===== config.mk =====
export PLATFORM = ihp-sg13g2
export DESIGN_NAME = mac_sequencer
export DESIGN_NICKNAME = d
export VERILOG_FILES = /design/src/rtl/mac_sequencer.sv
export SDC_FILE = /design/constraint.sdc
export NUM_CORES = 1
export LEC_CHECK = 0
export ABC_AREA = 1
export CAP_MARGIN = 20
export CORE_MARGIN = 17
export CORE_UTILIZATION = 50
export CTS_CLUSTER_SIZE = 6
export DETAILED_ROUTE_END_ITERATION = 8
export DONT_BUFFER_PORTS = 1
export PLACE_DENSITY = 0.78
export SLEW_MARGIN = 40
export SYNTH_ARGS = -nofsm -noshare
export SYNTH_HDL_FRONTEND = slang
export SYNTH_SLANG_ARGS = --single-unit

===== constraint.sdc =====
create_clock -name clk -period 1.3 [get_ports clk]
set_input_delay 0.325 -clock clk [delete_from_list [all_inputs] [get_ports clk]]
set_output_delay 0.325 -clock clk [all_outputs]
set_load 0.03 [all_outputs]

===== src/rtl/mac_sequencer.sv =====
// Dot-product sequencer: streams (a,b) pairs into an external fused multiply-add
// and keeps the running fp32 accumulator, returning the sum over a valid/ready port.
module mac_sequencer #(
    parameter int LEN_W = 8
) (
    input  logic             clk,
    input  logic             rst,
    input  logic             start,
    input  logic [LEN_W-1:0] len,
    input  logic [31:0]      bias,
    input  logic             in_valid,
    output logic             in_ready,
    input  logic [15:0]      in_a,
    input  logic [15:0]      in_b,
    output logic [15:0]      fma_a,
    output logic [15:0]      fma_b,
    output logic [31:0]      fma_c,
    input  logic [31:0]      fma_out,
    output logic             res_valid,
    input  logic             res_ready,
    output logic [31:0]      res_data,
    output logic             busy,
    output logic [LEN_W-1:0] done_cnt
);

    typedef enum logic [1:0] {
        IDLE  = 2'd0,
        ACCUM = 2'd1,
        DONE  = 2'd2
    } state_t;

    localparam logic [LEN_W-1:0] ONE     = LEN_W'(1);
    localparam logic [LEN_W-1:0] CNT_MAX = '1;

    state_t           state, state_nx;
    logic [31:0]      acc, acc_nx;
    logic [LEN_W-1:0] rem, rem_nx;
    logic [LEN_W-1:0] cnt, cnt_nx;
    logic             accept;

    // Handshakes: a transfer happens on a rising edge where valid && ready are both
    // high; ready never looks at valid, and valid/data stay put until the transfer.
    assign in_ready  = (state == ACCUM);
    assign accept    = in_valid && in_ready;
    assign res_valid = (state == DONE);
    assign res_data  = acc;
    assign busy      = (state != IDLE);
    assign done_cnt  = cnt;

    // The multiply-add is external; this block only routes operands and the addend.
    assign fma_a = in_a;
    assign fma_b = in_b;
    assign fma_c = acc;

    always_comb begin
        state_nx = state;
        acc_nx   = acc;
        rem_nx   = rem;
        cnt_nx   = cnt;
        case (state)
            IDLE: begin
                if (start) begin
                    acc_nx = bias;
                    cnt_nx = '0;
                    if (len != '0) begin
                        rem_nx   = len;
                        state_nx = ACCUM;
                    end else begin
                        state_nx = DONE;
                    end
                end
            end
            ACCUM: begin
                if (accept) begin
                    acc_nx = fma_out;
                    rem_nx = rem - ONE;
                    cnt_nx = (cnt == CNT_MAX) ? cnt : cnt + ONE;
                    if (rem == ONE) begin
                        state_nx = DONE;
                    end
                end
            end
            DONE: begin
                if (res_ready) begin
                    state_nx = IDLE;
                end
            end
            default: begin
                state_nx = IDLE;
            end
        endcase
    end

    always_ff @(posedge clk) begin
        if (rst) begin
            state <= IDLE;
            acc   <= '0;
            rem   <= '0;
            cnt   <= '0;
        end else begin
            state <= state_nx;
            acc   <= acc_nx;
            rem   <= rem_nx;
            cnt   <= cnt_nx;
        end
    end

endmodule


# After elaboration in Yosys (flattened, before gate mapping)
# Index checks and enable logic that the tools add are counted.
# W data, S select, Z words.
# classes
mux	17
addsub	2
eq_ne	10
n_reduce_logical	9
# op_table
operator	n
$mux W32	2
$pmux W32 S2	1
$mux W8	6
$pmux W8 S2	2
$reduce_and A4 Y1	3
$mux W2	5
$add A8 B1 Y8 const B	1
$eq A8 B1 Y1 const B	1
$eq A8 B8 Y1 const B	1
$reduce_bool A8 Y1	1
$sub A8 B1 Y8 const B	1
$ne A2 B1 Y1 const B	3
$ne A2 B2 Y1 const B	3
$pmux W2 S3	1
$reduce_bool A2 Y1	2
$reduce_and A3 Y1	1
$eq A2 B1 Y1 const B	1
$eq A2 B2 Y1 const B	1
$logic_not A2 Y1	1
$logic_and A1 B1 Y1	1
# word_totals
regBits	50
output_inout_bits	107

# Logic depth before layout (Yosys ltp)
# Gate-level depths: netlist (run 1).
# depth
depth_word	4
ltp_mapped	9
mapped_depth_nobuf	8

# Least setup slack after synthesis (run 1)
# OpenSTA, ideal clock, no wires.
# synth_path
path_type	register to register
from	register cnt[1] (netlist: done_cnt[1])
to	register cnt[0] (netlist: done_cnt[0])
period_less_slack_ns	1.092
arrival_ns	0.973
n_path_buf	0
path_stages_with_launch	8
setup_time_ns	0.120
path_slack_ns	0.208
required_ns	1.180
path_cell_list	dfrbpq_1 -> nand3_1 -> nor3_2 -> nand4_1 -> nand2_2 -> nand2_1 -> nand2_1 -> nor2_1
# synth_between
elab_chain_len	3
# synth_rtl
item	line_no	rtl
start, declared	38	logic [LEN_W-1:0] cnt, cnt_nx;
start signal, assigned	104	cnt <= cnt_nx;
$eq A8 B8 Y1	77	cnt_nx = (cnt == CNT_MAX) ? cnt : cnt + ONE;
$ne A2 B2 Y1 (no source line)	--	
$reduce_and A4 Y1 (no source line)	--	
# Every way passes these cells.
# A chain may end at the register's enable or synchronous reset.

# Worst setup path after layout (run 1)
# layout_path
from	register state[1]
to	output in_ready
# layout_between
elab_chain_len	1
# layout_rtl
item	line_no	rtl
start, declared	35	state_t state, state_nx;
start signal, assigned	101	state <= state_nx;
$eq A2 B1 Y1	43	assign in_ready = (state == ACCUM);
end, declared	12	output logic in_ready,
# Every way passes these cells.

==> results of run 1 <==
-- final cells by class --
class,count,area (um2)
Multi-Input combinational cell,249,2200
Clock buffer,9,131
Fill cell,620,4900
Inverter,25,143
Timing Repair Buffer,48,406
Sequential cell,50,2450
Clock inverter,6,32.7
Tie cell,50,363
-- cells in the final DEF, fill, tap and decap left out --
cell type,instances
buf_1,38
nand2b_1,2
xnor2_1,1
buf_8,2
nand2_1,22
and2_1,3
tiehi,50
nor3_1,7
dfrbpq_1,50
nor2b_1,37
o21ai_1,44
a21oi_1,82
nand3_1,11
nor4_1,1
nand4_1,2
nor2_1,29
a21o_1,1
inv_2,1
nand2_2,3
nor3_2,1
a22oi_1,2
buf_4,11
inv_1,29
and3_1,1
buf_2,6
inv_4,1
-- stage by stage --
stage	hold WS (ns)	cell area, um2	utilization, %	total power [W]	setup WS, ns
CTS	0.134	5720	53.8	0.00418	0.0103
detailed placement	0.310	5560	52.3	0.00356	0.0871
finish	0.139	5730	53.9	0.00414	0.128
floorplan	0.283	5810	-	0.00347	0.208
global placement	0.304	5560	52.3	0.00354	0.121
global route	0.116	5730	53.9	0.00437	0.000796
-- state kept, by name, summed over array words and instances, names as in the netlist --
register / cells
done_cnt: 8
fma_c: 32
rem: 8
state: 2
-- what timing repair did --
action / 4_1_cts / 5_1_grt
endpoints found under the setup margin: 0 / 3
hold endpoints to repair: 0 / 0
gates resized for setup: 0 / 4
-- critical path, delay by kind of cell, from the launching register on --
kind,cells,cell delay [ns]
DFF,1,0.21
buffers and inverters,3,0.30
and+or+nand+nor,1,0.10
-- synthesized netlist by cell type (all sizes together) --
| library cell | instances | area share [%] |
|---|---|---|
| nor2 | 29 | 3.9 |
| xnor2 | 1 | 0.27 |
| dfrbpq | 50 | 45 |
| nor3 | 8 | 1.5 |
| nand2b | 2 | 0.33 |
| and2 | 3 | 0.50 |
| inv | 25 | 2.6 |
| a21o | 1 | 0.23 |
| o21ai | 44 | 7.3 |
| nor4 | 1 | 0.20 |
| nand4 | 2 | 0.40 |
| tiehi | 1 | 0.13 |
| nand3 | 11 | 1.8 |
| nor2b | 37 | 6.2 |
| a22oi | 2 | 0.40 |
| and3 | 1 | 0.23 |
| a21oi | 82 | 14 |
| buf | 85 | 12 |
| nand2 | 25 | 3.5 |
-- per-layer routing --
metal   wire, um  global-route usage (%)  share of wire, %
Metal5         0                       0                 0
Metal4        97                   0.145              0.89
Metal3      5150                    12.8                47
Metal2      5630                    18.6                52
-- where the power goes --
| group | total (W) | internal, W | switching (W) |
|---|---|---|---|
| logic | 0.000701 | 0.000271 | 0.000430 |
| registers | 0.00283 | 0.00238 | 0.000452 |
| clock network | 0.000611 | 0.000269 | 0.000341 |
-- final timing paths --
check                              from                endpoint  cells past startpoint
hold reg to reg     rem[7]$_SDFFE_PP0P_     rem[7]$_SDFFE_PP0P_                      2
setup reg to reg  state[1]$_SDFFE_PP0P_  fma_c[16]$_SDFFE_PP0P_                      9
setup / recovery  state[1]$_SDFFE_PP0P_                in_ready                      4
hold / removal                      rst     rem[5]$_SDFFE_PP0P_                      1
-- kinds of logic after synthesis --
| group | after synthesis |
|---|---|
| buffers and inverters | 110 |
| AND/OR/NAND/NOR | 119 |
| other | 1 |
| flip-flops | 50 |
| XOR/XNOR | 1 |
| AO/OA/AOI/OAI | 129 |
==> flow_summary.ini, run 1 <==
[outcome]
status = finished with violations
violations = DRC

[global_routing]
grt_pass1_wl_mm = 16.8
first_global_vias = 2546
grt_remaining_overflow = 0
grt_max_degree = 9
grt_util_all_layers_pct = 7.72
antenna_found_initial = 0

[cts]
clk_path_buf_depth = 2
cts_setup_buffers = 0
clk_pin_slew_ns = 0.05
cts.htree.levels = 3
clock_latency_ns = 0.23
tritoncts = built
cts_hold_buf = 0
cts.sinks = 50
cts_root_buf = buf_4
cts_buffers = 9

[synthesis]
synth-compound-area-share_pct = 21.6
syn_area_mm2 = 0.00546
ys_types = 24
synthMuxAreaShare_pct = 0
synth_xor_area_share_pct = 0.266
synthCells = 410
synth-seq-cells = 50
avgSynthCellArea_um2 = 13.3
synth_comb_area_leader = compound AO/OA/AOI/OAI gates
yosys.area_share.simple_pct = 18.5
ys_warn_count = 1
ys_seq_area_share_pct = 44.9

[place]
place_inst = 422
routabilityCongestion = 0.550
dp_hpwl_mm = 9.09
port_buffers = 0

[sta]
hold_viol = 0
slew_violations = 0
rsz0062_at_grt = false
drv_fanout = 0
finalCritPeriodShare_pct = 90.1
fin_skew_ns = 0.00481
worst_pin_slew_ns = 0.328
setup-tns-final_ns = 0
maxClockFrequency_mhz = 853
relSlewSlack_pct = 86.9
fin_crit_ns = 1.17
setup_viol = 0

[setup_path]
slowest_delay_ns = 0.21
start_kind = flip-flop
critical_path_required_ns = 0.98
crit_path_cell_trace = inv_1, nand2_2, inv_2, buf_2
cp_max_fo = 7
crit_arrival_ns = 0.85
crit_type = flip-flop to output pin
r2r_slack_ns = 0.14
critPathCaptureType = output pin
slowest_stage = dfrbpq_1

[floorplanning]
initial_core_util_pct = 51.3
die_x_um = 138
fp.dieH_um = 138
fp.coreArea_mm2 = 0.0106
dieArea_mm2 = 0.0192
n_tap_cell = 0
rows = 27
ioPinCount = 216

[routing]
wl_per_cell_um = 24.9
vias = 2509
postRouteAntennaNets = 0
drt-total-wl_mm = 10.9
drtIter0Drc = 155
first_pass_iters = 6
viasPerCell = 5.74
drcViolationCount = 1

[cells_and_area]
finalNonFillerCells = 437
drive_above_1_share_pct = 5.72
fin_nets = 542
n_antenna_cell = 0
syn2layout_area_growth_pct = 4.92

[job]
timing.max_cap.violations = 0

[power_and_ir_drop]
cellLeakagePower_nw = 327
p_per_area_mw_per_mm2 = 723
vdd_ir_drop_max_uv = 6390

[hold_path]
min_path_type = input pin to flip-flop
(Power assumes the default switching activity.)
==> inputs of run 2 (changes only) <==
--- a/constraint.sdc
+++ b/constraint.sdc
@@ -3,2 +3,2 @@
 set_output_delay 0.325 -clock clk [all_outputs]
-set_load 0.03 [all_outputs]
+set_load 0.02 [all_outputs]
==> run 2 against run 1 <==
Effect of this change:
- the flow still finishes with violations (DRC)
- sequential share of layout area shrank 0.36 points
- first-iteration DRC count is the same
- critical path depth grew 5
- global-route usage grew 0.22 points
- critical path type is now flip-flop to flip-flop
- largest cell class unchanged
==> flow_summary.ini, run 2 (synthesized netlist as in run 1, its figures left out) <==
[routing]
drtIter0Drc = 155
viasPerCell = 5.70
wirelength_metal2_mm = 5.77
first_pass_iters = 7
vias = 2506
highest_layer = Metal5
drt-total-wl_mm = 11.1
drcViolationCount = 1
wl_per_cell_um = 25.2
wl_metal4_um = 290
wl_metal3_mm = 5.01
postRouteAntennaNets = 0

[floorplanning]
fp.coreArea_mm2 = 0.0106
dieArea_mm2 = 0.0192
ioPinCount = 216
n_tap_cell = 0
initial_core_util_pct = 51.3
rows = 27
die_x_um = 138
fp.dieH_um = 138

[sta]
fin_crit_ns = 1.19
finalCritPeriodShare_pct = 91.8
fin_skew_ns = 0.00696
hold_viol = 0
setup_viol = 0
setup-tns-final_ns = 0
slew_violations = 0
worst_pin_slew_ns = 0.265
drv_fanout = 0
relSlewSlack_pct = 89.4
rsz0062_at_grt = false
worst_hold_slack_ns = 0.136
maxClockFrequency_mhz = 838

[global_routing]
grt_util_all_layers_pct = 7.94
grt_max_degree = 9
antenna_found_initial = 0
grt_remaining_overflow = 0
first_global_vias = 2563
grt_pass1_wl_mm = 17.0

[power_and_ir_drop]
vdd_ir_drop_max_uv = 8010
total_power_w = 0.00403
p_per_area_mw_per_mm2 = 697
cellLeakagePower_nw = 316

[cells_and_area]
largest_reg_flops = 32
n_antenna_cell = 0
utilization_pct = 54.3
fill_cells = 648
final_common_cell = a21oi_1
syn2layout_area_growth_pct = 5.82
most-common-layout-cells = 82 x a21oi_1, 50 x dfrbpq_1, 50 x tiehi, 44 x o21ai_1, 37 x nor2b_1
fin_nets = 545
fin_area_mm2 = 0.00578
drive_above_1_share_pct = 7.05

[place]
dp_hpwl_mm = 9.25
placed_area_mm2 = 0.00559
port_buffers = 0
routabilityCongestion = 0.548

[cts]
cts_root_buf = buf_4
cts.sinks = 50
cts_buffers = 9
clk_path_buf_depth = 2
tritoncts = built
cts.htree.levels = 3
clk_pin_slew_ns = 0.05
cts_hold_buf = 0
clock_latency_ns = 0.24

[setup_path]
cp_max_fo = 8
critical_path_required_ns = 1.42
start_kind = flip-flop
crit_arrival_ns = 1.31
critPathCaptureType = flip-flop
crit_type = flip-flop to flip-flop

[job]
timing.max_cap.violations = 0

[outcome]
status = finished with violations
violations = DRC

[hold_path]
min_path_type = input pin to flip-flop
==> run 2: cell count changes in the layout (fill, tap and decap cells not counted), sizes merged <==
cell,change
buf,+3
==> run 2: where the power goes <==
part           switching, W  internal (W)  total (W)
clock              0.000332      0.000269   0.000601
sequential         0.000333       0.00238    0.00271
combinational      0.000432      0.000285   0.000717
total               0.00110       0.00293    0.00403
==> run 2: worst paths after layout <==
check	from	end	slack, ns	cells past startpoint
worst min-delay path	rst	rem[4]$_SDFFE_PP0P_	0.14	1
worst max register to register	state[1]$_SDFFE_PP0P_	fma_c[13]$_SDFFE_PP0P_	0.11	9
worst min register to register	rem[4]$_SDFFE_PP0P_	rem[4]$_SDFFE_PP0P_	0.32	2
worst max-delay path	state[1]$_SDFFE_PP0P_	fma_c[13]$_SDFFE_PP0P_	0.11	9
==> run 2: critical path, stage by stage, from the launching register on <==
cell      delay (ns)
dfrbpq_1        0.22
inv_1           0.07
nand2_2         0.10
o21ai_1         0.16
nor2_2          0.07
buf_2           0.11
buf_8           0.09
buf_4           0.09
o21ai_1         0.10
a21oi_1         0.06
==> run 2: cell type report <==
| class | instances | area, um2 | area share, % |
|---|---|---|---|
| Timing Repair Buffer | 51 | 452 | 7.82 |
| Sequential cell | 50 | 2450 | 42.4 |
| Tie cell | 50 | 363 | 6.28 |
| Multi-Input combinational cell | 249 | 2200 | 38.2 |
| Inverter | 25 | 143 | 2.48 |
| Clock buffer | 9 | 131 | 2.26 |
| Clock inverter | 6 | 32.7 | 0.566 |
==> run 2: per-stage QoR <==
stage                     instances  setup WS [ns]
after global placement          424          0.120
after floorplan                 459          0.231
after detailed placement        424         0.0523
after global routing            440        0.00799
after CTS                       439         0.0111
final                           440          0.107
==> run 2: per-layer routing <==
| layer | global-route usage [%] | up-vias |
|---|---|---|
| Metal1 | - | 1339 |
| Metal2 | 19.8 | 1113 |
| Metal3 | 12.7 | 52 |
| Metal4 | 0.145 | 2 |
| Metal5 | 0 | - |
==> run 2: timing repair <==
| action | in CTS | in global routing |
|---|---|---|
| setup buffers | 0 | 1 |
| setup endpoints to repair | 0 | 8 |
| resized for setup | 0 | 7 |
==> inputs of run 3 (changes only) <==
Settings changed: GPL_TIMING_DRIVEN set to 0.
==> run 3 against run 2 <==
Effect of this change:
- the run now ends clean
- worst hold slack worse by 0.00099 ns
- critical endpoint is now fma_c[9]$_SDFFE_PP0P_
- via count rose by 11%
- largest power group unchanged
- clock skew hardly changed
- routed wire length is 25% higher
- critical path depth increased by 1
- power is 5.9% higher
- register-to-register slack got worse by 0.04 ns
- first-iteration DRC count decreased by 1.9%
==> flow_summary.ini, run 3 (synthesized netlist as in run 1, its figures left out) <==
[floorplanning]
rows = 27
fp.coreArea_mm2 = 0.0106
ioPinCount = 216
n_tap_cell = 0
initial_core_util_pct = 51.3
dieArea_mm2 = 0.0192
die_x_um = 138
fp.dieH_um = 138

[cts]
cts.htree.levels = 3
clk_pin_slew_ns = 0.05
cts_buffers = 9
clk_path_buf_depth = 2
cts_root_buf = buf_4
clock_latency_ns = 0.23
cts_hold_buf = 0
cts.sinks = 50
tritoncts = built

[routing]
viasPerCell = 5.54
drtIter0Drc = 152
vias = 2771
postRouteAntennaNets = 0
wl_per_cell_um = 27.7
first_pass_iters = 4
drt-total-wl_mm = 13.9
drcViolationCount = 0

[cells_and_area]
syn2layout_area_growth_pct = 14.9
fin_area_mm2 = 0.00627
drive_above_1_share_pct = 9.00
fin_nets = 605
largest_reg_flops = 32
final_common_cell = buf_1
most-common-layout-cells = 87 x buf_1, 82 x a21oi_1, 50 x tiehi, 46 x dfrbpq_1, 44 x o21ai_1
n_antenna_cell = 0
utilization_pct = 59.0
fill_cells = 605

[global_routing]
first_global_vias = 2905
gr-usage-metal2_pct = 24.2
metal3_usage_pct = 15.3
use_metal4_pct = 0.460
grt_util_all_layers_pct = 9.68
grt_busiest_layer = Metal2
grt_max_degree = 9
grt_remaining_overflow = 0
grt_pass1_wl_mm = 20.8
antenna_found_initial = 0

[setup_path]
start_kind = flip-flop
critical_path_required_ns = 1.41
crit_arrival_ns = 1.34
crit_type = flip-flop to flip-flop
critPathCaptureType = flip-flop
cp_max_fo = 8

[power_and_ir_drop]
total_power_w = 0.00426
vdd_ir_drop_max_uv = 7190
p_per_area_mw_per_mm2 = 680
cellLeakagePower_nw = 298

[sta]
worst_pin_slew_ns = 0.283
maxClockFrequency_mhz = 813
drv_fanout = 0
slew_violations = 0
fin_skew_ns = 0.00660
fin_crit_ns = 1.23
relSlewSlack_pct = 88.7
setup_viol = 0
hold_viol = 0
finalCritPeriodShare_pct = 94.6

[place]
dp_hpwl_mm = 11.8
port_buffers = 0
placed_area_mm2 = 0.00597
routabilityCongestion = 0.596

[hold_path]
min_path_type = input pin to flip-flop

[outcome]
status = completed

[job]
timing.max_cap.violations = 0
## run 3: critical path, stage by stage (launching register included)
cell and delay [ns]:
dfrbpq_2 0.21, inv_1 0.06, nand2_2 0.09, o21ai_1 0.16, nor2_2 0.06, buf_8 0.09, buf_4 0.09, buf_8 0.09
buf_4 0.08, buf_2 0.10, a21oi_1 0.08
## run 3: cell type report
cell class	count	area (um2)	share of cell area [%]
Buffer	85	671	10.7
Tie cell	50	363	5.79
Sequential cell	50	2460	39.2
Timing Repair Buffer	26	265	4.22
Clock inverter	6	32.7	0.521
Inverter	25	143	2.29
Clock buffer	9	131	2.08
Multi-Input combinational cell	249	2210	35.2
## run 3: report_power, final
group          switching (W)  internal, W
Sequential          0.000243      0.00238
Combinational       0.000643     0.000376
Clock               0.000352     0.000269
## run 3: per-layer routing
metal / wire [um] / vias up
Metal5: 0 / -
Metal4: 407 / 0
Metal3: 6180 / 69
Metal2: 7280 / 1235
Metal1: - / 1467
## run 3: worst paths after layout
check / start / end / slack, ns / cells past startpoint
setup / recovery: state[1]$_SDFFE_PP0P_ / fma_c[9]$_SDFFE_PP0P_ / 0.07 / 10
hold / removal: rst / done_cnt[3]$_SDFFE_PP0P_ / 0.14 / 1
setup reg to reg: state[1]$_SDFFE_PP0P_ / fma_c[9]$_SDFFE_PP0P_ / 0.07 / 10
hold reg to reg: rem[6]$_SDFFE_PP0P_ / rem[6]$_SDFFE_PP0P_ / 0.33 / 2
## run 3: timing repair
action | CTS | global route
setup endpoints to repair | 44 | 44
pin swaps | 1 | 2
gates cloned | 0 | 0
setup buffers | 1 | 3
resized for setup | 14 | 18
hold endpoints to repair | 0 | 0
## run 3: stage by stage
step           setup WS [ns]  hold slack (ns)  setup TNS, ns  instances
2_1_floorplan          0.231            0.283              0        459
3_3_place_gp          0.0738            0.299              0        459
3_5_place_dp          -0.293            0.314          -7.11        481
4_1_cts              0.00682            0.128              0        497
5_1_grt              -0.0155            0.112        -0.0765        500
6_report              0.0706            0.135              0        500
